--- src/rtl/tmcu_apb_fabric_if.sv ---
// Bus bundle between the CPU-side AHB-lite port and the APB peripheral slots.
// The fabric uses the slave modport: it is an AHB slave and drives the APB side.
// The master modport is the view of whatever surrounds the fabric.
interface tmcu_apb_fabric_if #(
  parameter int NUM_SLV   = 4,
  parameter int SLOT_BITS = 12
);
  // AHB-lite side
  logic                   hsel;
  logic [31:0]            haddr;
  logic [1:0]             htrans;
  logic                   hwrite;
  logic [2:0]             hsize;
  logic [31:0]            hwdata;
  logic [31:0]            hrdata;
  logic                   hready;
  logic                   hresp;
  // APB side
  logic [NUM_SLV-1:0]     psel;
  logic                   penable;
  logic                   pwrite;
  logic [SLOT_BITS-1:0]   paddr;
  logic [31:0]            pwdata;
  logic [3:0]             pstrb;
  logic [32*NUM_SLV-1:0]  prdata;
  logic [NUM_SLV-1:0]     pready;
  logic [NUM_SLV-1:0]     pslverr;
  // Watchdog abort pulse
  logic                   timeout;

  modport slave (
    input  hsel, haddr, htrans, hwrite, hsize, hwdata,
    output hrdata, hready, hresp,
    output psel, penable, pwrite, paddr, pwdata, pstrb,
    input  prdata, pready, pslverr,
    output timeout
  );

  modport master (
    output hsel, haddr, htrans, hwrite, hsize, hwdata,
    input  hrdata, hready, hresp,
    input  psel, penable, pwrite, paddr, pwdata, pstrb,
    output prdata, pready, pslverr,
    input  timeout
  );
endinterface

--- src/rtl/tmcu_apb_fabric.sv ---
// AHB-lite slave fanned out to NUM_SLV APB slots with one-hot psel, byte
// strobes, wait-state handling, slave-error forwarding and an access watchdog.
//
// state  | meaning
// -------+-------------------------------------------------------------
// IDLE   | ready for an address phase, OKAY zero-wait response
// CAPT   | AHB data phase: capture hwdata, APB controls already driven
// SETUP  | APB setup phase: psel high, penable low
// ACCESS | APB access phase: wait for pready, count wait cycles
// ERR1   | first ERROR cycle: hready low, hresp high, no psel
// ERR2   | second ERROR cycle: hready high, hresp high, starts ignored
module tmcu_apb_fabric #(
  parameter int          NUM_SLV     = 4,
  parameter logic [31:0] BASE_ADDR   = 32'h4000_0000,
  parameter int          SLOT_BITS   = 12,
  parameter int          TIMEOUT_CYC = 255
) (
  input logic              clk,
  input logic              rst,
  tmcu_apb_fabric_if.slave bus
);

  localparam int SW = (NUM_SLV > 1) ? $clog2(NUM_SLV) : 1;
  localparam int CW = $clog2(TIMEOUT_CYC + 1);
  localparam logic [32:0]   WIN_LO    = {1'b0, BASE_ADDR};
  localparam logic [32:0]   WIN_HI    = WIN_LO + (33'(NUM_SLV) << SLOT_BITS);
  localparam logic [CW-1:0] WAIT_LAST = CW'(TIMEOUT_CYC - 1);

  typedef enum logic [2:0] {
    S_IDLE, S_CAPT, S_SETUP, S_ACCESS, S_ERR1, S_ERR2
  } state_t;

  state_t               state_q, state_d;
  logic [SW-1:0]        slot_q, slot_d;
  logic [CW-1:0]        wait_cnt_q, wait_cnt_d;
  logic                 hready_q, hready_d;
  logic                 hresp_q, hresp_d;
  logic [31:0]          hrdata_q, hrdata_d;
  logic [NUM_SLV-1:0]   psel_q, psel_d;
  logic                 penable_q, penable_d;
  logic                 pwrite_q, pwrite_d;
  logic [SLOT_BITS-1:0] paddr_q, paddr_d;
  logic [31:0]          pwdata_q, pwdata_d;
  logic [3:0]           pstrb_q, pstrb_d;
  logic                 timeout_q, timeout_d;

  logic                 start;
  logic                 in_win;
  logic                 dec_err;
  logic [31:0]          offset;
  logic [SW-1:0]        dec_slot;
  logic [3:0]           dec_strb;
  logic                 sel_ready;
  logic                 sel_err;
  logic [31:0]          sel_rdata;
  logic                 unused_htrans;

  // NONSEQ and SEQ both start a transfer, so only htrans[1] matters
  assign unused_htrans = bus.htrans[0];

  // Address-phase decode: window check, slot index, size/alignment and strobes
  always_comb begin
    start    = bus.hsel & bus.htrans[1] & hready_q;
    offset   = bus.haddr - BASE_ADDR;
    dec_slot = SW'(offset >> SLOT_BITS);
    in_win   = ({1'b0, bus.haddr} >= WIN_LO) && ({1'b0, bus.haddr} < WIN_HI);
    dec_err  = !in_win
             || (bus.hsize > 3'd2)
             || ((bus.hsize == 3'd1) && bus.haddr[0])
             || ((bus.hsize == 3'd2) && (bus.haddr[1:0] != 2'b00));
    case (bus.hsize)
      3'd0:    dec_strb = 4'b0001 << bus.haddr[1:0];
      3'd1:    dec_strb = 4'b0011 << bus.haddr[1:0];
      default: dec_strb = 4'b1111;
    endcase
  end

  // Only the selected slot's response is ever looked at
  always_comb begin
    sel_ready = bus.pready[slot_q];
    sel_err   = bus.pslverr[slot_q];
    sel_rdata = bus.prdata[32*slot_q +: 32];
  end

  // Next-state and registered-output computation
  always_comb begin
    state_d    = state_q;
    slot_d     = slot_q;
    wait_cnt_d = wait_cnt_q;
    hrdata_d   = hrdata_q;
    pwrite_d   = pwrite_q;
    paddr_d    = paddr_q;
    pwdata_d   = pwdata_q;
    pstrb_d    = pstrb_q;
    timeout_d  = 1'b0;

    case (state_q)
      S_IDLE: begin
        if (start) begin
          if (dec_err) begin
            state_d = S_ERR1;
          end else begin
            state_d  = S_CAPT;
            slot_d   = dec_slot;
            pwrite_d = bus.hwrite;
            paddr_d  = bus.haddr[SLOT_BITS-1:0];
            pstrb_d  = bus.hwrite ? dec_strb : 4'b0000;
          end
        end
      end
      S_CAPT: begin
        pwdata_d   = bus.hwdata;
        wait_cnt_d = '0;
        state_d    = S_SETUP;
      end
      S_SETUP: begin
        state_d = S_ACCESS;
      end
      S_ACCESS: begin
        if (sel_ready) begin
          if (sel_err) begin
            state_d = S_ERR1;
          end else begin
            if (!pwrite_q) hrdata_d = sel_rdata;
            state_d = S_IDLE;
          end
        end else if (wait_cnt_q == WAIT_LAST) begin
          // This is the TIMEOUT_CYC-th ACCESS cycle without pready: abort
          timeout_d = 1'b1;
          state_d   = S_ERR1;
        end else begin
          wait_cnt_d = wait_cnt_q + 1'b1;
        end
      end
      S_ERR1:  state_d = S_ERR2;
      S_ERR2:  state_d = S_IDLE;
      default: state_d = S_IDLE;
    endcase

    // AHB/APB handshake outputs are registered, so derive them from state_d
    hready_d  = (state_d == S_IDLE) || (state_d == S_ERR2);
    hresp_d   = (state_d == S_ERR1) || (state_d == S_ERR2);
    penable_d = (state_d == S_ACCESS);
    if ((state_d == S_SETUP) || (state_d == S_ACCESS)) begin
      psel_d = NUM_SLV'(1) << slot_d;
    end else begin
      psel_d = '0;
    end
  end

  // State and output registers with synchronous reset
  always_ff @(posedge clk) begin
    if (rst) begin
      state_q    <= S_IDLE;
      slot_q     <= '0;
      wait_cnt_q <= '0;
      hready_q   <= 1'b1;
      hresp_q    <= 1'b0;
      hrdata_q   <= '0;
      psel_q     <= '0;
      penable_q  <= 1'b0;
      pwrite_q   <= 1'b0;
      paddr_q    <= '0;
      pwdata_q   <= '0;
      pstrb_q    <= '0;
      timeout_q  <= 1'b0;
    end else begin
      state_q    <= state_d;
      slot_q     <= slot_d;
      wait_cnt_q <= wait_cnt_d;
      hready_q   <= hready_d;
      hresp_q    <= hresp_d;
      hrdata_q   <= hrdata_d;
      psel_q     <= psel_d;
      penable_q  <= penable_d;
      pwrite_q   <= pwrite_d;
      paddr_q    <= paddr_d;
      pwdata_q   <= pwdata_d;
      pstrb_q    <= pstrb_d;
      timeout_q  <= timeout_d;
    end
  end

  assign bus.hrdata  = hrdata_q;
  assign bus.hready  = hready_q;
  assign bus.hresp   = hresp_q;
  assign bus.psel    = psel_q;
  assign bus.penable = penable_q;
  assign bus.pwrite  = pwrite_q;
  assign bus.paddr   = paddr_q;
  assign bus.pwdata  = pwdata_q;
  assign bus.pstrb   = pstrb_q;
  assign bus.timeout = timeout_q;

endmodule

--- src/flat_wrapper.sv ---
// flat-port wrapper written by rule: the top's interface ports become plain ports
module tmcu_apb_fabric_flat 
#(
  parameter int          NUM_SLV     = 4,
  parameter logic [31:0] BASE_ADDR   = 32'h4000_0000,
  parameter int          SLOT_BITS   = 12,
  parameter int          TIMEOUT_CYC = 255
)
  (clk, rst, bus_hsel, bus_haddr, bus_htrans, bus_hwrite, bus_hsize, bus_hwdata, bus_hrdata, bus_hready, bus_hresp, bus_psel, bus_penable, bus_pwrite, bus_paddr, bus_pwdata, bus_pstrb, bus_prdata, bus_pready, bus_pslverr, bus_timeout);
  tmcu_apb_fabric_if #(.NUM_SLV(NUM_SLV), .SLOT_BITS(SLOT_BITS)) bus_i ();
  input logic clk;
  input logic rst;
  input wire logic [$bits(bus_i.hsel)-1:0] bus_hsel;
  input wire logic [$bits(bus_i.haddr)-1:0] bus_haddr;
  input wire logic [$bits(bus_i.htrans)-1:0] bus_htrans;
  input wire logic [$bits(bus_i.hwrite)-1:0] bus_hwrite;
  input wire logic [$bits(bus_i.hsize)-1:0] bus_hsize;
  input wire logic [$bits(bus_i.hwdata)-1:0] bus_hwdata;
  output wire logic [$bits(bus_i.hrdata)-1:0] bus_hrdata;
  output wire logic [$bits(bus_i.hready)-1:0] bus_hready;
  output wire logic [$bits(bus_i.hresp)-1:0] bus_hresp;
  output wire logic [$bits(bus_i.psel)-1:0] bus_psel;
  output wire logic [$bits(bus_i.penable)-1:0] bus_penable;
  output wire logic [$bits(bus_i.pwrite)-1:0] bus_pwrite;
  output wire logic [$bits(bus_i.paddr)-1:0] bus_paddr;
  output wire logic [$bits(bus_i.pwdata)-1:0] bus_pwdata;
  output wire logic [$bits(bus_i.pstrb)-1:0] bus_pstrb;
  input wire logic [$bits(bus_i.prdata)-1:0] bus_prdata;
  input wire logic [$bits(bus_i.pready)-1:0] bus_pready;
  input wire logic [$bits(bus_i.pslverr)-1:0] bus_pslverr;
  output wire logic [$bits(bus_i.timeout)-1:0] bus_timeout;
  assign bus_i.hsel = bus_hsel;
  assign bus_i.haddr = bus_haddr;
  assign bus_i.htrans = bus_htrans;
  assign bus_i.hwrite = bus_hwrite;
  assign bus_i.hsize = bus_hsize;
  assign bus_i.hwdata = bus_hwdata;
  assign bus_hrdata = bus_i.hrdata;
  assign bus_hready = bus_i.hready;
  assign bus_hresp = bus_i.hresp;
  assign bus_psel = bus_i.psel;
  assign bus_penable = bus_i.penable;
  assign bus_pwrite = bus_i.pwrite;
  assign bus_paddr = bus_i.paddr;
  assign bus_pwdata = bus_i.pwdata;
  assign bus_pstrb = bus_i.pstrb;
  assign bus_i.prdata = bus_prdata;
  assign bus_i.pready = bus_pready;
  assign bus_i.pslverr = bus_pslverr;
  assign bus_timeout = bus_i.timeout;
  tmcu_apb_fabric #(.NUM_SLV(NUM_SLV), .BASE_ADDR(BASE_ADDR), .SLOT_BITS(SLOT_BITS), .TIMEOUT_CYC(TIMEOUT_CYC)) u_core (.clk(clk), .rst(rst), .bus(bus_i));
endmodule
--- config.mk ---
export PLATFORM = asap7
export DESIGN_NAME = tmcu_apb_fabric_flat
export DESIGN_NICKNAME = d
export VERILOG_FILES = /design/src/rtl/tmcu_apb_fabric_if.sv /design/src/rtl/tmcu_apb_fabric.sv /design/src/flat_wrapper.sv
export SDC_FILE = /design/constraint.sdc
export NUM_CORES = 1
export LEC_CHECK = 0
export BUFFER_PORTS_ARGS = -buffer_cell BUFx2_ASAP7_75t_R
export CELL_PAD_IN_SITES_DETAIL_PLACEMENT = 1
export CELL_PAD_IN_SITES_GLOBAL_PLACEMENT = 1
export CORE_MARGIN = 0.75
export CORE_UTILIZATION = 36
export CORNER = BC
export CTS_CLUSTER_DIAMETER = 15
export CTS_CLUSTER_SIZE = 12
export DETAILED_ROUTE_END_ITERATION = 10
export GPL_TIMING_DRIVEN = 0
export HOLD_SLACK_MARGIN = 8.0
export PLACE_DENSITY = 0.93
export SYNTH_ARGS = -nofsm -noshare
export SYNTH_HDL_FRONTEND = slang
export SYNTH_SLANG_ARGS = --single-unit
--- constraint.sdc ---
# times in ps, capacitances in fF
create_clock -name clk -period 280 [get_ports clk]
set_input_delay 28 -clock clk [delete_from_list [all_inputs] [get_ports clk]]
set_output_delay 28 -clock clk [all_outputs]
set_load 0.5 [all_outputs]
--- asap7_excerpts/config.mk ---
# From asap7/config.mk (excerpt)
# The design's config.mk overrides what is set with ?=.
export DONT_USE_CELLS          = *x1p*_ASAP7* *xp*_ASAP7*
export DONT_USE_CELLS          += SDF* ICG*
export IO_PLACER_H             ?= M4
export IO_PLACER_V             ?= M5
export PLACE_DENSITY ?= 0.60
export MIN_ROUTING_LAYER       ?= M2
export MIN_CLK_ROUTING_LAYER   ?= M4
export MAX_ROUTING_LAYER       ?= M7
--- asap7_excerpts/tech.lef ---
# From asap7/lef/asap7_tech_1x_201209.lef (excerpt)
LAYER M1
  TYPE ROUTING ;
  DIRECTION VERTICAL ;
  PITCH 0.036 ;
  WIDTH 0.018 ;
END M1
LAYER M2
  TYPE ROUTING ;
  DIRECTION HORIZONTAL ;
  WIDTH 0.018 ;
  PITCH 0.045 0.036 ;
END M2
LAYER M3
  TYPE ROUTING ;
  DIRECTION VERTICAL ;
  PITCH 0.036 ;
  WIDTH 0.018 ;
END M3
LAYER M4
  TYPE ROUTING ;
  DIRECTION HORIZONTAL ;
  PITCH 0.048 ;
  WIDTH 0.024 ;
END M4
LAYER M5
  TYPE ROUTING ;
  DIRECTION VERTICAL ;
  PITCH 0.048 ;
  WIDTH 0.024 ;
END M5
LAYER M6
  TYPE ROUTING ;
  DIRECTION HORIZONTAL ;
  PITCH 0.064 ;
  WIDTH 0.032 ;
END M6
LAYER M7
  TYPE ROUTING ;
  DIRECTION VERTICAL ;
  PITCH 0.064 ;
  WIDTH 0.032 ;
  TYPE ROUTING ;
  DIRECTION VERTICAL ;
END M7
# From asap7/lef/asap7sc7p5t_28_R_1x_220121a.lef (excerpt)
SITE asap7sc7p5t
  CLASS CORE ;
  SIZE 0.054 BY 0.270 ;
END asap7sc7p5t
--- asap7_excerpts/setRC.tcl ---
# From asap7/setRC.tcl (excerpt)
# Resistance in kohm and capacitance in fF, per um of wire. Final timing uses extracted values instead.
set_layer_rc -layer M2 -resistance 4.62311E-02 -capacitance 1.84542E-01
set_layer_rc -layer M3 -resistance 3.63251E-02 -capacitance 1.53955E-01
set_layer_rc -layer M4 -resistance 2.03083E-02 -capacitance 1.89434E-01
set_layer_rc -layer M5 -resistance 1.93005E-02 -capacitance 1.71593E-01
set_layer_rc -layer M6 -resistance 1.18619E-02 -capacitance 1.76146E-01
set_layer_rc -layer M7 -resistance 1.25311E-02 -capacitance 1.47030E-01
set_wire_rc -signal -resistance 3.23151E-02 -capacitance 1.73323E-01
set_wire_rc -clock -resistance 5.13971E-02 -capacitance 1.44549E-01
--- asap7_excerpts/cells.lib ---
/* Excerpt of the cell library that the flow read, with its values unchanged. It holds, for a
   selection of cell families, the type with the most total area after synthesis (run 1). Some cells
   of the worst setup path after synthesis (run 1) are included. Some of that path's arcs have their
   delay table, in full. Where several tables fit an arc's edges, the slowest sets its delay; tables
   that set no delay on this path are left out. Further tables are examples, with their first few
   index points only. Units and nominal conditions, the same in each file, are given once. Other
   cells, attributes and tables are omitted. */
/* asap7/lib/NLDM/asap7sc7p5t_INVBUF_RVT_FF_nldm_220122.lib.gz */
library (asap7sc7p5t_INVBUF_RVT_FF_nldm_211120) {
  delay_model : table_lookup;
  capacitive_load_unit (1,ff);
  leakage_power_unit : "1pW";
  time_unit : "1ps";
  voltage_unit : "1V";
  nom_temperature : 0;
  nom_voltage : 0.77;
  operating_conditions (PVT_0P77V_0C) {
    process : 1;
    temperature : 0;
    voltage : 0.77;
  }
  lu_table_template (delay_template_7x7_x1) {
    variable_1 : input_net_transition;
    variable_2 : total_output_net_capacitance;
  }
  cell (BUFx12f_ASAP7_75t_R) {
    area : 0.26244;
    pin (Y) {
      direction : output;
      function : "A";
      timing () {
        related_pin : "A";
        timing_sense : positive_unate;
        timing_type : combinational;
        cell_rise (delay_template_7x7_x1) {
          index_1 ("5, 10, 20, 40, 80, 160, 320");
          index_2 ("5.76, 11.52, 23.04, 46.08, 92.16, 184.32, 368.64");
          values ( \
            "11.7695, 13.6289, 16.8438, 22.693, 33.9706, 56.3319, 100.961", \
            "13.2901, 15.1454, 18.3575, 24.2125, 35.4957, 57.8589, 102.44", \
            "15.7783, 17.655, 20.8807, 26.7487, 38.0435, 60.4112, 105.031", \
            "19.1883, 21.0962, 24.3763, 30.2871, 41.639, 64.019, 108.627", \
            "23.5832, 25.5927, 28.9187, 34.8112, 46.1412, 68.6625, 113.301", \
            "29.0419, 31.2327, 34.75, 40.7354, 52.1633, 74.497, 118.995", \
            "35.1259, 37.5945, 41.4923, 47.8605, 59.261, 81.5759, 126.105" \
          );
        }
      }
    }
    pin (A) {
      direction : input;
      capacitance : 2.60175;
    }
  }
}
/* asap7/lib/NLDM/asap7sc7p5t_OA_RVT_FF_nldm_211120.lib.gz */
library (asap7sc7p5t_OA_RVT_FF_nldm_211120) {
  lu_table_template (delay_template_7x7_x1) {
    variable_1 : input_net_transition;
    variable_2 : total_output_net_capacitance;
  }
  power_lut_template (power_template_7x7_x1) {
    variable_1 : input_transition_time;
    variable_2 : total_output_net_capacitance;
  }
  cell (OA211x2_ASAP7_75t_R) {
    area : 0.11664;
    leakage_power () {
      value : 109.87;
    }
    pin (Y) {
      direction : output;
      function : "(A1 * B * C) + (A2 * B * C)";
      timing () {
        related_pin : "B";
        timing_sense : positive_unate;
        timing_type : combinational;
        when : "(A1 * A2 * C)";
        cell_fall (delay_template_7x7_x1) {
          index_1 ("5, 10, 20, 40, 80, 160, 320");
          index_2 ("1.44, 2.88, 5.76, 11.52, 23.04, 46.08, 92.16");
          values ( \
            "25.5709, 28.4498, 33.0229, 40.6906, 54.6497, 81.6411, 135.344", \
            "27.1545, 30.0301, 34.6137, 42.2793, 56.2518, 83.2508, 136.919", \
            "30.2822, 33.1619, 37.7473, 45.4664, 59.4371, 86.4662, 140.152", \
            "37.2423, 40.0897, 44.6696, 52.339, 66.1468, 93.1346, 146.809", \
            "48.6831, 51.7503, 56.5542, 64.3494, 78.3568, 105.297, 158.872", \
            "65.2794, 68.6959, 73.9071, 82.1731, 96.3258, 123.216, 176.919", \
            "90.0987, 93.9446, 99.7867, 108.586, 123.282, 150.49, 204.032" \
          );
        }
      }
      internal_power () {
        related_pin : "C";
        when : "(!A1 * A2 * B)";
        rise_power (power_template_7x7_x1) {
          index_1 ("5, 10, 20");
          index_2 ("1.44, 2.88");
          values ( \
            "0.241871, 0.248194", \
            "0.239628, 0.245737", \
            "0.236844, 0.242005" \
          );
        }
      }
    }
    pin (A1) {
      direction : input;
      capacitance : 0.541166;
    }
    pin (A2) {
      direction : input;
      capacitance : 0.570419;
    }
    pin (B) {
      direction : input;
      capacitance : 0.437017;
    }
    pin (C) {
      direction : input;
      capacitance : 0.447261;
    }
  }
}
/* asap7/lib/NLDM/asap7sc7p5t_SIMPLE_RVT_FF_nldm_211120.lib.gz */
library (asap7sc7p5t_SIMPLE_RVT_FF_nldm_250407) {
  cell (NAND2x1_ASAP7_75t_R) {
    area : 0.08748;
    cell_leakage_power : 73.0228;
    leakage_power () {
      value : 73.0228;
    }
    pin (Y) {
      direction : output;
      function : "(!A) + (!B)";
    }
    pin (A) {
      direction : input;
      capacitance : 1.07898;
    }
    pin (B) {
      direction : input;
      capacitance : 1.08055;
    }
  }
}
/* asap7/lib/NLDM/asap7sc7p5t_SEQ_RVT_FF_nldm_220123.lib */
library (asap7sc7p5t_SEQ_RVT_FF_nldm_220123) {
  lu_table_template (delay_template_7x7) {
    variable_1 : input_net_transition;
    variable_2 : total_output_net_capacitance;
  }
  power_lut_template (passive_power_template_7x1) {
    variable_1 : input_transition_time;
  }
  cell (DFFHQNx1_ASAP7_75t_R) {
    area : 0.2916;
    leakage_power () {
      value : 150.698;
    }
    pin (QN) {
      direction : output;
      function : "IQN";
      timing () {
        related_pin : "CLK";
        timing_sense : non_unate;
        timing_type : rising_edge;
        cell_rise (delay_template_7x7) {
          index_1 ("5, 10, 20, 40, 80, 160, 320");
          index_2 ("0.72, 1.44, 2.88, 5.76, 11.52, 23.04, 46.08");
          values ( \
            "33.7549, 37.0862, 42.5329, 51.6495, 67.6078, 98.0141, 158.312", \
            "35.3278, 38.6193, 44.0722, 53.2093, 69.1807, 99.5755, 159.863", \
            "37.8917, 41.225, 46.6707, 55.7888, 71.7458, 102.15, 162.447", \
            "41.5975, 44.9369, 50.3807, 59.4977, 75.4545, 105.863, 166.15", \
            "46.4214, 49.7606, 55.2055, 64.3239, 80.2705, 110.691, 170.977", \
            "52.6827, 56.0193, 61.4665, 70.5944, 86.5556, 116.977, 177.287", \
            "60.1412, 63.481, 68.9239, 78.0464, 94.0076, 124.42, 184.711" \
          );
        }
      }
    }
    pin (CLK) {
      direction : input;
      capacitance : 0.52201;
      internal_power () {
        when : "(!D * !QN)";
        fall_power (passive_power_template_7x1) {
          index_1 ("5, 10");
          values ( \
            "0.729938, 0.724046" \
          );
        }
      }
    }
    pin (D) {
      direction : input;
      capacitance : 0.62135;
    }
    ff (IQN,IQNN) {
      clocked_on : "CLK";
      next_state : "!D";
    }
  }
}
; ---- Yosys cells after proc, flatten, opt, wreduce, memory -nomap -nowiden
; Index checks and enable logic that the tools add are counted.
[totals]
ff_bits = 102
output_inout_bits = 89
wordCells = 82
[op_classes]
add_sub_neg = 2
order_cmp = 4
n_eq_ne = 13
n_shift = 4
mux = 19
n_bitwise = 7
n_reduce_logical = 20
[op_table]
columns = cell, n
row1 = $shiftx 128x8->32, 1
row2 = $ge 32x31->1 const B, 1
row3 = $lt 32x31->1 const B, 1
row4 = $mux 8, 2
row5 = $pmux 8 s2, 1
row6 = $eq 3x2->1 const B, 5
row7 = $mux 3, 5
row8 = $pmux 3 s5, 1
row9 = $sub 14x1->14 const B, 1
row10 = $eq 3x3->1 const B, 3
row11 = $logic_not 3->1, 3
row12 = $add 8x1->8 const B, 1
row13 = $eq 8x8->1 const B, 1
row14 = $pmux 4 s2, 1
row15 = $shl 1x2->4 const A, 2
row16 = $eq 3x1->1 const B, 2
row17 = $logic_or 1x1->1, 6
row18 = $mux 2, 3
row19 = $reduce_and 3->1, 2
row20 = $not 1->1, 5
row21 = $bmux 1 s2, 2
row22 = $mux 4, 1
row23 = $ne 2x2->1 const B, 2
row24 = $reduce_and 4->1, 1
row25 = other kinds (10), 16

; ---- Longest topological paths before layout
; Gate-level depths: netlist (run 1).
[depth]
word_depth = 13
depth_mapped = 9

; ---- Worst setup path before layout (run 1)
; No wires, ideal clock.
[synth_path]
path_type = register to register
from = register u_core.slot_q[0]
to = register u_core.hrdata_q[10] (netlist: u_core.bus.hrdata[10])
setup_ps = 10.1
t_arrival_ps = 202.9
path_slack_ps = 67.0
path_stages_with_launch = 10
path_buffers = 3
period_less_slack_ps = 213.0
path_cell_list = DFFHQNx1 -> BUFx3 -> NAND2x1 -> OA211x2 -> NOR2x2 -> AND4x2 -> BUFx12f -> BUFx12f -> OAI21x1 -> OA211x2
[synth_via]
elab_chain_len = 4
word_cells_on_any_way = 7
[synth_rtl]
columns = item, line_no
row1 = start: declaration, tmcu_apb_fabric.sv:34  ; logic [SW-1:0] slot_q, slot_d;
row2 = start signal: assignment, tmcu_apb_fabric.sv:169  ; slot_q <= slot_d;
row3 = branches (longest 4 deep; another with $shiftx 128x8->32), n/a
row4 = end signal: assignment, tmcu_apb_fabric.sv:173  ; hrdata_q <= hrdata_d;
row5 = end: declaration, tmcu_apb_fabric.sv:38  ; logic [31:0] hrdata_q, hrdata_d;
; Several ways; the timed one is not identified. The select of a mux whose other input is x is not followed.
; A chain may end at the register's enable or synchronous reset.

; ---- Worst setup path after layout (run 1)
[layout_path]
from = register u_core.slot_q[0]
to = register u_core.hrdata_q[5] (netlist: u_core.bus.hrdata[5])
; Same word-level chain as after synthesis.

; ---- Use of the excerpt's cells after synthesis (run 1)
[synth_cell_usage]
columns = cell, n, total_area_um2
row1 = DFFHQNx1, 101, 29.452
row2 = OA211x2, 155, 18.079
row3 = NAND2x1, 104, 9.098
row4 = BUFx12f, 4, 1.050
row5 = types not in the excerpt (29), 357, 26.113
row6 = all cells, 721, 83.791

; ---- Slew, load and delay along the worst setup path after synthesis (run 1)
; No wires, ideal clock.
[synth_path_start]
path_type = register to register
launch_clock_arrival_ps = 0.0
[synth_arcs]
columns = cell, arc, edge_in_out, in_slew_ps, fanout, load_fF, cell_delay_ps, t_out_ps
row1 = DFFHQNx1, CLK->QN, rise->rise, 0.0, 3, 2.85, 40.9, 40.9
row2 = BUFx3, A->Y, rise->rise, 25.7, 10, 6.24, 21.9, 62.8
row3 = NAND2x1, A->Y, rise->fall, 16.0, 1, 0.43, 6.5, 69.2
row4 = OA211x2, B->Y, fall->fall, 6.2, 2, 2.73, 28.5, 97.8
row5 = NOR2x2, A->Y, fall->rise, 14.5, 3, 1.77, 9.2, 107.0
row6 = AND4x2, C->Y, rise->rise, 11.2, 1, 2.60, 29.6, 136.6
row7 = BUFx12f, A->Y, rise->rise, 15.7, 10, 15.05, 17.6, 154.1
row8 = BUFx12f, A->Y, rise->rise, 12.6, 10, 13.78, 16.4, 170.5
row9 = OAI21x1, B->Y, rise->fall, 11.8, 1, 0.43, 7.5, 178.0
row10 = OA211x2, B->Y, fall->fall, 8.2, 1, 0.62, 24.9, 202.9
[synth_path_end]
t_arrival_ps = 202.9
required_ps = 269.9
path_slack_ps = 67.0

==> results of run 1 <==
layout make-up:
class / count / area share
flip-flops and latches: 101 / 0.254
inverters: 173 / 0.0658
clock inverters: 7 / 0.0129
plain buffers: 54 / 0.0432
repair buffers: 366 / 0.230
well taps: 112 / 0.0281
multi-input cells: 393 / 0.359
clock buffers: 9 / 0.00791
worst max path at each step:
stage	to	from	slack, ps
2_1_floorplan	u_core.bus.hrdata[10]	u_core.slot_q[0]	67
3_3_place_gp	u_core.bus.hrdata[17]	u_core.slot_q[0]	51
3_5_place_dp	u_core.bus.hrdata[12]	u_core.slot_q[0]	50
4_1_cts	u_core.bus.hrdata[17]	u_core.slot_q[0]	52
5_1_grt	u_core.bus.hrdata[16]	u_core.slot_q[0]	42
6_report	u_core.bus.hrdata[5]	u_core.slot_q[0]	52
cell families after synthesis:
group,Yosys count,synth area share
buf+inv,227,0.151
compound gates,218,0.300
simple gates,173,0.194
flops,101,0.351
xor+xnor,2,0.00383
per-layer routing:
metal  wire, µm  track usage  share of wire  vias to the layer above
M1            -            -              -                     3135
M2          903        0.221           0.35                     4060
M3         1230        0.231           0.47                      552
M4          290       0.0493           0.11                      201
M5          188       0.0491          0.072                        0
M6            0            0              0                        0
M7            0            0              0                        -
critical path, stage by stage, from the launching register on:
cell and delay (ps):
DFFHQNx1 49, BUFx3 23, NAND2x1 7, OA211x2 29, NOR2x2 10, AND4x2 30
BUFx12f 17, BUFx12f 17, OAI21x1 10, OA211x2 27
power groups by stage:
stage	clock network, W	registers [W]	logic, W
2_1_floorplan	0	0.000631	0.000156
3_3_place_gp	0	0.000632	0.000270
3_5_place_dp	0	0.000633	0.000275
4_1_cts	0.000340	0.000611	0.000297
5_1_grt	0.000356	0.000613	0.000316
6_report	0.000336	0.000612	0.000301
metrics by stage:
| stage | setup slack, ps | instances | hold slack (ps) | util |
|---|---|---|---|---|
| 2_1_floorplan | 67.0 | 721 | 24.4 | - |
| 3_3_place_gp | 51.4 | 1129 | 44.9 | 0.472 |
| 3_5_place_dp | 49.5 | 1129 | 45.6 | 0.472 |
| 4_1_cts | 51.9 | 1215 | 8.38 | 0.504 |
| 5_1_grt | 41.8 | 1215 | 9.06 | 0.504 |
| 6_report | 52.3 | 1215 | 11.1 | 0.504 |
registers in the layout (all words and copies together) (netlist names), 2 cells and up:
signal	count
u_core.bus.hrdata	32
u_core.bus.pwdata	32
u_core.bus.paddr	12
u_core.wait_cnt_q	8
u_core.bus.psel	4
u_core.bus.pstrb	4
u_core.slot_q	2
u_core.state_q	2
placed cells by master (no fill, tap or decap), types with 6 or more instances in the layout:
cell type,n
AND2x2,6
AND3x1,15
AO21x1,13
BUFx2,406
BUFx3,7
BUFx4,9
DFFHQNx1,101
INVx1,171
NAND2x1,104
OA211x2,155
OA21x2,11
OAI21x1,34
OR3x1,13
OR3x4,7
==> results.txt, run 1 <==
The number of failing hold endpoints at the final stage came out at 0. The smallest clock period supported by the final layout is computed as 228 ps. The largest driver fanout on the critical path is 10. The number of placement rows was 56.

The nature of the critical path endpoint was a flip-flop. The weighted congestion reported at the end of routability-driven placement came out at 0.558. The number of design-rule violations left by the first detailed-router iteration is 139, and the number of global-route vias before repair is 8,173. Counting flops and latches in the post-synthesis netlist gives 101. The area share of the leading cell type in the synthesized netlist came out at 0.351. The run gives 0.827 as the relative max-transition margin. Diode insertion count for antenna repair: 0.

The logs give 1 for the yosys synthesis warning count and 0 for the post-CTS setup buffer count. Before antenna repair, the detailed router went through 4 iterations. The type of the worst min-delay path was in -> reg. The startpoint of the tightest hold check path is bus_haddr[9]. The final cell area excluding filler cells was 116 µm². The tools report the end point of the worst hold path as u_core.bus.paddr[9]. The worst-case register-to-register setup slack was 52 ps; the total track usage was 0.112. Combined area of the multi-input logic cells: 41.7 µm². The tools report the final routed DRC violation total as 0.

For the number of clock buffers inserted by TritonCTS, the log shows 9. The number of gates resized after CTS was 0. The max-slew violation count is 0. By count the netlist is led by INVx1 (171), OA211x2 (155), NAND2x1 (104). The fraction of final layout cells sized beyond drive strength 1 was 0.572. Among all cell types in the netlist, the one instantiated most often is INVx1. Of all cell types, the one taking the most synthesized area is DFFHQNx1. Data on the critical path arrives at its endpoint at 278 ps. The total power density per cell area came out at 10,700 nW/µm².

The clock passes through at most 2 buffers. The core region is 230 µm². The sequential power share is 0.490.

The part of the total power dissipated in combinational logic was 0.241. The kind of critical path is reg -> reg. Number of ports placed on the die boundary: 298. After detailed routing, the total wire length is 2620 µm. The clock transition at the registers of the reported paths came out at 26 ps. The kind of launch point of the worst setup path was a flip-flop. The area enclosed by the die boundary was 281 µm²; the maximum VDD drop was 0.00428 V. For the worst setup path, the data required time is 330 ps. The reported leakage power is 78.2 nW, and the instance count along the most critical hold path is 3.

Across the run, the number of max-cap violations was 0. The cell area that synthesis handed to floorplanning was 83.8 µm². The number of distinct library cell variants in the gate-level netlist after synthesis is 33. The routed length per instance works out to 2.15 µm. For the pin with the worst max-slew slack, the measured transition is 55.5 ps. Summed over all layers, the global routing overflow is 0. The die boundary width was 16.8 µm.

Measured along the y axis, the die boundary spans 16.8 µm. At the end of the flow, the number of nets in the layout was 1,307. For the final setup violation count, the log shows 0. The tools report the initial standard-cell utilization of the core as 0.364.

The detail route stage leaves a number of antenna-violating nets equal to 0. Entering global routing, the biggest net connects 21 pins. Internal power comes to 0.000866 W.

The first global-routing pass estimated 4020 µm of wire. The tree is rooted in a BUFx4. After layout, the design draws a total of 0.00125 W.

Counting every instance in the synthesized netlist gives 721. The largest clock skew in the final design is 3.99 ps. The layout has 1,771 filler cells. The logs give 0.351 for the sequential-to-total area share from yosys stat and 7,948 for the count of vias placed by the detailed router.

TritonCTS built the clock tree. The placed standard-cell area came out at 109 µm². The clock latency on the worst-skew pair was 52 ps; the number of clock sinks seen by CTS was 101. The reg-to-reg critical path endpoint was u_core.bus.hrdata[5]. Summing all flip-flop and latch instances after layout gives 29.5 µm².

The async set-or-reset flop fraction in the synthesized netlist is 0, and the switching power of the nets is 0.000382 W. In this run, post-CTS hold repair placed 70 buffers. Port buffering added 296 buffers. The maximum clock rate is 4390 MHz. By area the synthesized netlist is led by DFFHQNx1 (35%), OA211x2 (22%), NAND2x1 (11%). The mean instance size in the synthesized netlist was 0.116 µm². For this run, the leading register cell type out of synthesis is DFFHQNx1. The final worst-path cycle share is 0.813, and the via density per instance is 6.54.

Counting cells, the worst reg-to-reg path comes to 9. The tools report the total half-perimeter wirelength after legalization and detailed placement as 1990 µm. The fraction of power spent switching nets works out to 0.306. The run finished with clean final reports.

In this run the critical register-to-register path is launched from u_core.slot_q[0]. Setup repair after global routing left no endpoint under its margin. The final total negative setup slack was 0 ps; the post-synthesis net count was 930. The power share of the clock group is 0.269, and the layout overhead on the synthesized area is 38.6%. The H-tree generated during clock tree synthesis spans 3 levels.
Power figures use the tool's default switching activity.
==> inputs of run 2 (changes only) <==
Settings changed: CORE_UTILIZATION 36 to 32, PLACE_DENSITY 0.93 to 0.89.
Clock period 280 ps to 200 ps, I/O delays scaled along.
==> run 2 against run 1 <==
Effect of this change:
- the flow now finishes with violations (negative setup slack)
- first-iteration DRC count grew 27%
- fmax grew 5.9%
- via count grew 3.3%
- wire length grew 7.2%
- sequential share of layout area shrank 1.0 points
- combinational power grew 50%
- critical path depth is the same
- design area grew 4.2%
- non-clock buffer count grew 49
- global-route usage shrank 0.92 points
- final cell count grew 4.6%
- critical endpoint is now u_core.bus.hrdata[9]
- largest cell class unchanged
==> results.txt, run 2 (same netlist as run 1, synthesis figures left out) <==
The flow ran to the end, but the final reports show violations. The final reports fail on negative setup slack. The worst-case clock buffer depth came out at 2 (unchanged). The tools report the root cell of the clock tree as BUFx4 (unchanged).

The largest driver fanout on the critical path was 11 (was 10). The number of buffer cells added on primary ports was 296 (unchanged); the relative max-transition margin was 0.839 (was 0.827). TritonCTS built the clock tree.

The worst hold margin was 11.4 ps (was 11.1 ps); the final setup violation count was 33 (was 0). The tools report the max-slew violation count as 0 (unchanged). The run gives 4.54 ps (was 3.99 ps) as the largest clock skew in the final design. Number of clock buffers inserted by TritonCTS: 9 (unchanged). The arrival time at the worst endpoint is 265 ps (was 278 ps). The reported leakage power came out at 83.5 nW (was 78.2 nW).

The total power density per cell area came out at 14,700 nW/µm² (was 10,700 nW/µm²). The nature of the critical path endpoint was a flip-flop (unchanged). The tools report the number of fillers in the final layout as 1,907 (was 1,771). The tools report the number of H-tree levels as 3 (unchanged). Kind of critical path: reg -> reg (unchanged).

The routed wire length is 2800 µm (was 2620 µm), and the die boundary width is 17.7 µm (was 16.8 µm). The number of placement rows came out at 59 (was 56). The weighted congestion reported at the end of routability-driven placement is 0.569 (was 0.558), and the final cell area excluding filler cells is 121 µm² (was 116 µm²). The most common library cell in the layout ignoring fill and taps is BUFx2 (unchanged).

Most frequent cells in the layout: BUFx2 (428), INVx1 (170), OA211x2 (155) (was BUFx2 (406), INVx1 (171), OA211x2 (155)). For the total congestion overflow after global routing, the log shows 0 (unchanged). Maximum VDD drop: 0.00715 V (was 0.00428 V). The placed standard-cell area was 109 µm² (about the same). For the number of global-route vias before repair, the log shows 8,412 (was 8,173).

The run gives -15.1 ps (was 52.3 ps) as the worst setup margin. The number of failing hold endpoints at the final stage was 0 (unchanged); the layout overhead on the synthesized area was 44.5% (was 38.6%). For the final routed DRC violation total, the log shows 0 (unchanged). The number of design-rule violations left by the first detailed-router iteration was 177 (was 139). The post-route antenna net violation count is 0 (unchanged). The type of the worst min-delay path was in -> reg (unchanged).

The run gives 313 µm² (was 281 µm²) as the area enclosed by the die boundary. The kind of launch point of the worst setup path was a flip-flop (unchanged). The vertical extent of the die works out to 17.7 µm (was 16.8 µm). For the number of clock sinks seen by CTS, the log shows 101 (unchanged).

Final worst-path cycle share: 1.08 (was 0.813). Total half-perimeter wirelength after legalization and detailed placement: 2010 µm (was 1990 µm). The total number of nets in the final design was 1,357 (was 1,307). The logs give 0.103 (was 0.112) for the total track usage and 4650 MHz (was 4390 MHz) for the maximum clock rate. The pin slew with the least headroom to its limit came out at 51.6 ps (was 55.5 ps). Clock transition at the registers of the reported paths: 26 ps (about the same). Setup repair after global routing could not meet its margin everywhere. For the global-route wire length before repair, the log shows 4150 µm (was 4020 µm).

The tools report the count of vias placed by the detailed router as 8,207 (was 7,948). The time the final worst path needs with I/O delays and setup is 215 ps (was 228 ps), and the fraction of final layout cells sized beyond drive strength 1 is 0.593 (was 0.572). For the core box area, the log shows 257 µm² (was 230 µm²). The non-filler instance count after layout was 1,271 (was 1,215). The tools report the data required time at the worst endpoint as 250 ps (was 330 ps).

The placed cell count was 1,135 (was 1,129). For the clock latency on the worst-skew pair, the log shows 52 ps (about the same). The routed length per instance came out at 2.21 µm (was 2.15 µm). For the maximum number of pins on one net before global-route repair, the log shows 21 (unchanged). The first-pass iteration count of the detailed router was 5 (was 4); the diode insertion count for antenna repair was 0 (unchanged). The post-route total power was 0.00178 W (was 0.00125 W). The number of ports placed on the die boundary was 298 (unchanged); the minimum setup slack after placement was -31.1 ps (was 49.5 ps).

The via density per instance is 6.46 (was 6.54). The initial standard-cell utilization of the core is 0.326 (was 0.364), and the max-capacitance violation count is 0 (unchanged).
==> run 2: changes by cell type in the layout (fill, tap and decap cells not counted), moves of 2 or more <==
cell	change
BUFx2	+22
BUFx6f	+7
INVx5	-2
BUFx3	+19
==> run 2: per-stage QoR <==
stage | setup TNS [ps] | utilization
floorplan | -346 | -
finish | -376 | 0.471
CTS | -307 | 0.464
detailed placement | -1300 | 0.424
global route | -585 | 0.471
global placement | -1269 | 0.424
==> run 2: cell type report <==
cell class | count | area (µm²) | area share
sequential | 101 | 29.5 | 0.243
timing repair buffer | 417 | 30.8 | 0.254
clock inverter | 7 | 1.49 | 0.0123
buffer | 52 | 5.34 | 0.0441
inverter | 173 | 7.67 | 0.0634
tap | 118 | 3.44 | 0.0284
multi-input combinational | 394 | 42.0 | 0.347
clock buffer | 9 | 0.919 | 0.00759
==> run 2: what timing repair did <==
item | in CTS | in global routing
endpoints found under the hold margin | 56 | 10
gates resized for setup | 21 | 7
hold buffers | 94 | 10
gates cloned | 2 | 1
pin swaps | 3 | 8
setup buffers | 8 | 7
setup endpoints to repair | 55 | 62
==> run 2: where the power goes <==
part,leakage (nW),switching (W),internal [W],total [W]
Sequential,16.6,0.0000314,0.000827,0.000859
Clock,1.46,0.000324,0.000150,0.000474
Combinational,65.4,0.000195,0.000257,0.000452
==> run 2: path summary, 6_finish.rpt <==
kind,startpoint,end,slack [ps],cells past startpoint
worst max-delay path,u_core.slot_q[0],u_core.bus.hrdata[9],-15,9
worst min-delay path,bus_hwdata[17],u_core.bus.pwdata[17],11,4
worst max register to register,u_core.slot_q[0],u_core.bus.hrdata[9],-15,9
worst min register to register,u_core.bus.hrdata[4],u_core.bus.hrdata[4],52,2
==> run 2: critical path, cell delays in order, from the launching register on <==
cell	delay, ps
DFFHQNx1	45
BUFx6f	18
NAND2x1	6
OA211x2	29
NOR2x2	10
AND4x2	28
BUFx12f	16
BUFx6f	19
OAI21x1	8
OA211x2	26
==> run 2: per-layer routing <==
layer / routed length (µm) / share of wire / vias up / global-route usage
M1: - / - / 3238 / -
M2: 994 / 0.35 / 4196 / 0.204
M3: 1340 / 0.48 / 553 / 0.209
M4: 256 / 0.091 / 216 / 0.0370
M5: 208 / 0.074 / 2 / 0.0541
M6: 0 / 0 / 2 / 0
M7: 0 / 0 / - / 0
==> inputs of run 3 (changes only) <==
Settings changed: CORE_UTILIZATION 32 to 36, MAX_ROUTING_LAYER from default to M5, PLACE_DENSITY 0.89 to 0.93, REMOVE_ABC_BUFFERS from default to 1.
Clock period 200 ps to 244 ps, I/O delays scaled along.
==> run 3 against run 2 <==
Effect of this change:
- the run now ends clean
- power decreased by 18%
- first-iteration DRC count increased by 40%
- flip-flop and latch count unchanged
- non-clock buffer count decreased by 72
- clock skew decreased by 0.11 ps
- clock power decreased by 9.9%
- worst hold slack got worse by 1.1 ps
- global-route usage increased by 4.6 points
- register-to-register slack improved by 16 ps
- final cell count decreased by 6.0%
- wire length decreased by 1.8%
==> results.txt, run 3 (same netlist as run 1, synthesis figures left out) <==
The tools report the nature of the critical path endpoint as a flip-flop (unchanged). The number of failing hold endpoints at the final stage was 0 (unchanged). The clock transition at the registers of the reported paths works out to 26 ps (about the same).

The worst-case clock buffer depth was 2 (unchanged); the number of global-route vias before repair was 7,971 (was 8,412). TritonCTS built the clock tree. The number of clock buffers inserted by TritonCTS came out at 9 (unchanged).

Root cell of the clock tree: BUFx4 (unchanged). The power share of the clock group is 0.290 (was 0.265), and the arrival time at the worst endpoint is 293 ps (was 265 ps). The final routed DRC violation total was 0 (unchanged).

The via density per instance was 6.70 (was 6.46); the delay of the slowest cell on the worst path was 57 ps (was 45 ps). The largest clock skew in the final design is 4.44 ps (was 4.54 ps), and the sequential power share is 0.480 (was 0.481). Kind of critical path: reg -> reg (unchanged).

Master of the slowest instance on the critical path: DFFHQNx3 (was DFFHQNx1). The data required time at the worst endpoint is 294 ps (was 250 ps), and the total number of nets in the final design is 1,287 (was 1,357). The clock latency on the worst-skew pair was 52 ps (about the same); the instance count along the most critical hold path was 4 (unchanged).

The pin slew with the least headroom to its limit was 125 ps (was 51.6 ps). The max-slew violation count was 0 (unchanged); the final worst-path cycle share was 0.994 (was 1.08). The logs give 101 (unchanged) for the number of clock sinks seen by CTS and 3 (unchanged) for the number of H-tree levels. The internal power is 0.00104 W (was 0.00123 W), and the number of placement rows is 56 (was 59). Series of cell instances along the critical path: INVx5 > OA211x2 > NOR2x2 > AND4x2 > BUFx6f > OAI21x1 > OA211x2 (was BUFx6f > NAND2x1 > OA211x2 > NOR2x2 > AND4x2 > BUFx12f > BUFx6f > OAI21x1 > OA211x2).

The diode insertion count for antenna repair is 0 (unchanged), and the layout overhead on the synthesized area is 38.9% (was 44.5%). The most common library cell in the layout ignoring fill and taps is BUFx2 (unchanged). For the weighted congestion reported at the end of routability-driven placement, the log shows 0.616 (was 0.569). The routed wire length came out at 2750 µm (was 2800 µm).

The run gives 0 (unchanged) as the post-route antenna net violation count. Number of buffer cells added on primary ports: 296 (unchanged). The tools report the core box area as 230 µm² (was 257 µm²).

The initial standard-cell utilization of the core came out at 0.364 (was 0.326). The tools report the switching power of the nets as 0.000431 W (was 0.000550 W). The relative max-transition margin was 0.611 (was 0.839). The type of the worst min-delay path was in -> reg (unchanged).

The logs give 4 (was 5) for the first-pass iteration count of the detailed router and 47 (was 21) for the maximum number of pins on one net before global-route repair. The fraction of final layout cells sized beyond drive strength 1 works out to 0.571 (was 0.593). The worst hold margin came out at 10.3 ps (was 11.4 ps).

The run finished with clean final reports. The number of design-rule violations left by the first detailed-router iteration is 248 (was 177), and the total half-perimeter wirelength after legalization and detailed placement is 1710 µm (was 2010 µm). The run gives 116 µm² (was 121 µm²) as the final cell area excluding filler cells. The total track usage came out at 0.149 (was 0.103). Most frequent cells in the layout: BUFx2 (370), INVx1 (170), OA211x2 (155) (was BUFx2 (428), INVx1 (170), OA211x2 (155)). The global-route wire length before repair was 4090 µm (was 4150 µm); the vertical extent of the die was 16.8 µm (was 17.7 µm). For the area enclosed by the die boundary, the log shows 281 µm² (was 313 µm²). For the placed standard-cell area, the log shows 105 µm² (was 109 µm²). The part of the total power dissipated in combinational logic came out at 0.230 (was 0.253). The logs give 0.00421 V (was 0.00715 V) for the maximum VDD drop and 0.506 (was 0.471) for the utilization after layout. For the count of vias placed by the detailed router, the log shows 8,003 (was 8,207). Counting stages on the worst path, the most repeated cell is OA211x2.

For the max-capacitance violation count, the log shows 0 (unchanged). The time the final worst path needs with I/O delays and setup is 243 ps (was 215 ps). For the total congestion overflow after global routing, the log shows 0 (unchanged). The maximum clock rate was 4120 MHz (was 4650 MHz). The largest driver fanout on the critical path works out to 37 (was 11).

The tools report the kind of launch point of the worst setup path as a flip-flop (unchanged). The worst reg2reg path depth was 7 (was 9). The tools report the reported leakage power as 80.7 nW (was 83.5 nW). For the number of ports placed on the die boundary, the log shows 298 (unchanged). Die boundary width: 16.8 µm (was 17.7 µm). The tools report the final setup violation count as 0 (was 33). The routed length per instance works out to 2.30 µm (was 2.21 µm). The total power density per cell area was 12,600 nW/µm² (was 14,700 nW/µm²). The fraction of power spent switching nets came out at 0.293 (was 0.308).
-- run 3: changes by cell type in the layout (fill, tap and decap cells not counted), moves of 3 or more --
cell	previous run	this run
BUFx16f	0	4
AND4x2	1	4
BUFx6f	10	6
BUFx2	428	370
BUFx12f	4	1
BUFx3	26	10
BUFx8	0	4
-- run 3: per-stage QoR --
step	setup slack [ps]	cells	setup TNS, ps	total power (W)
4_1_cts	0.141	1185	0	0.00147
5_1_grt	-0.0548	1195	-0.0548	0.00151
6_report	1.40	1195	0	0.00147
3_3_place_gp	-436	1075	-22941	0.00104
3_5_place_dp	-190	1079	-7584	0.00103
2_1_floorplan	-351	667	-17392	0.000905
-- run 3: cell type report --
class	instances	area, µm²
flip-flops and latches	101	29.5
well taps	112	3.27
repair buffers	397	31.2
inverters	173	7.65
fillers	1738	114
multi-input cells	396	42.1
clock buffers	10	1.36
clock inverters	6	1.31
-- run 3: worst paths after layout --
kind / start / end / slack, ps
worst max-delay path: u_core.slot_q[1] / u_core.bus.hrdata[9] / 1
worst min-delay path: rst / u_core.bus.hresp / 10
worst max register to register: u_core.slot_q[1] / u_core.bus.hrdata[9] / 1
worst min register to register: u_core.bus.hrdata[1] / u_core.bus.hrdata[1] / 52
-- run 3: power by group through the flow --
stage	Combinational (W)	Clock [W]	Sequential, W
CTS	0.000332	0.000432	0.000705
global route	0.000355	0.000451	0.000709
finish	0.000339	0.000427	0.000706
detailed placement	0.000302	0	0.000731
global placement	0.000309	0	0.000730
floorplan	0.000177	0	0.000728
-- run 3: critical path, delay by kind of cell, from the launching register on --
family / cells / cell delay [ps]
simple gates: 2 / 52
buf+inv: 2 / 34
flops: 1 / 57
compound gates: 3 / 81
-- run 3: timing repair --
action                                 CTS  global route
setup buffers                           12             7
pin swaps                                3             2
hold buffers                            74             0
gates cloned                             4             3
setup endpoints to repair               50            33
resized for setup                        8             4
endpoints found under the hold margin   45             0
-- run 3: per-layer routing --
metal  wire length, µm  track usage  part of all wire
M2                 978        0.234              0.36
M3                1330        0.234              0.48
M4                 328       0.0582              0.12
M5                 120       0.0326             0.044
M6                   0            -                 0
M7                   0            -                 0
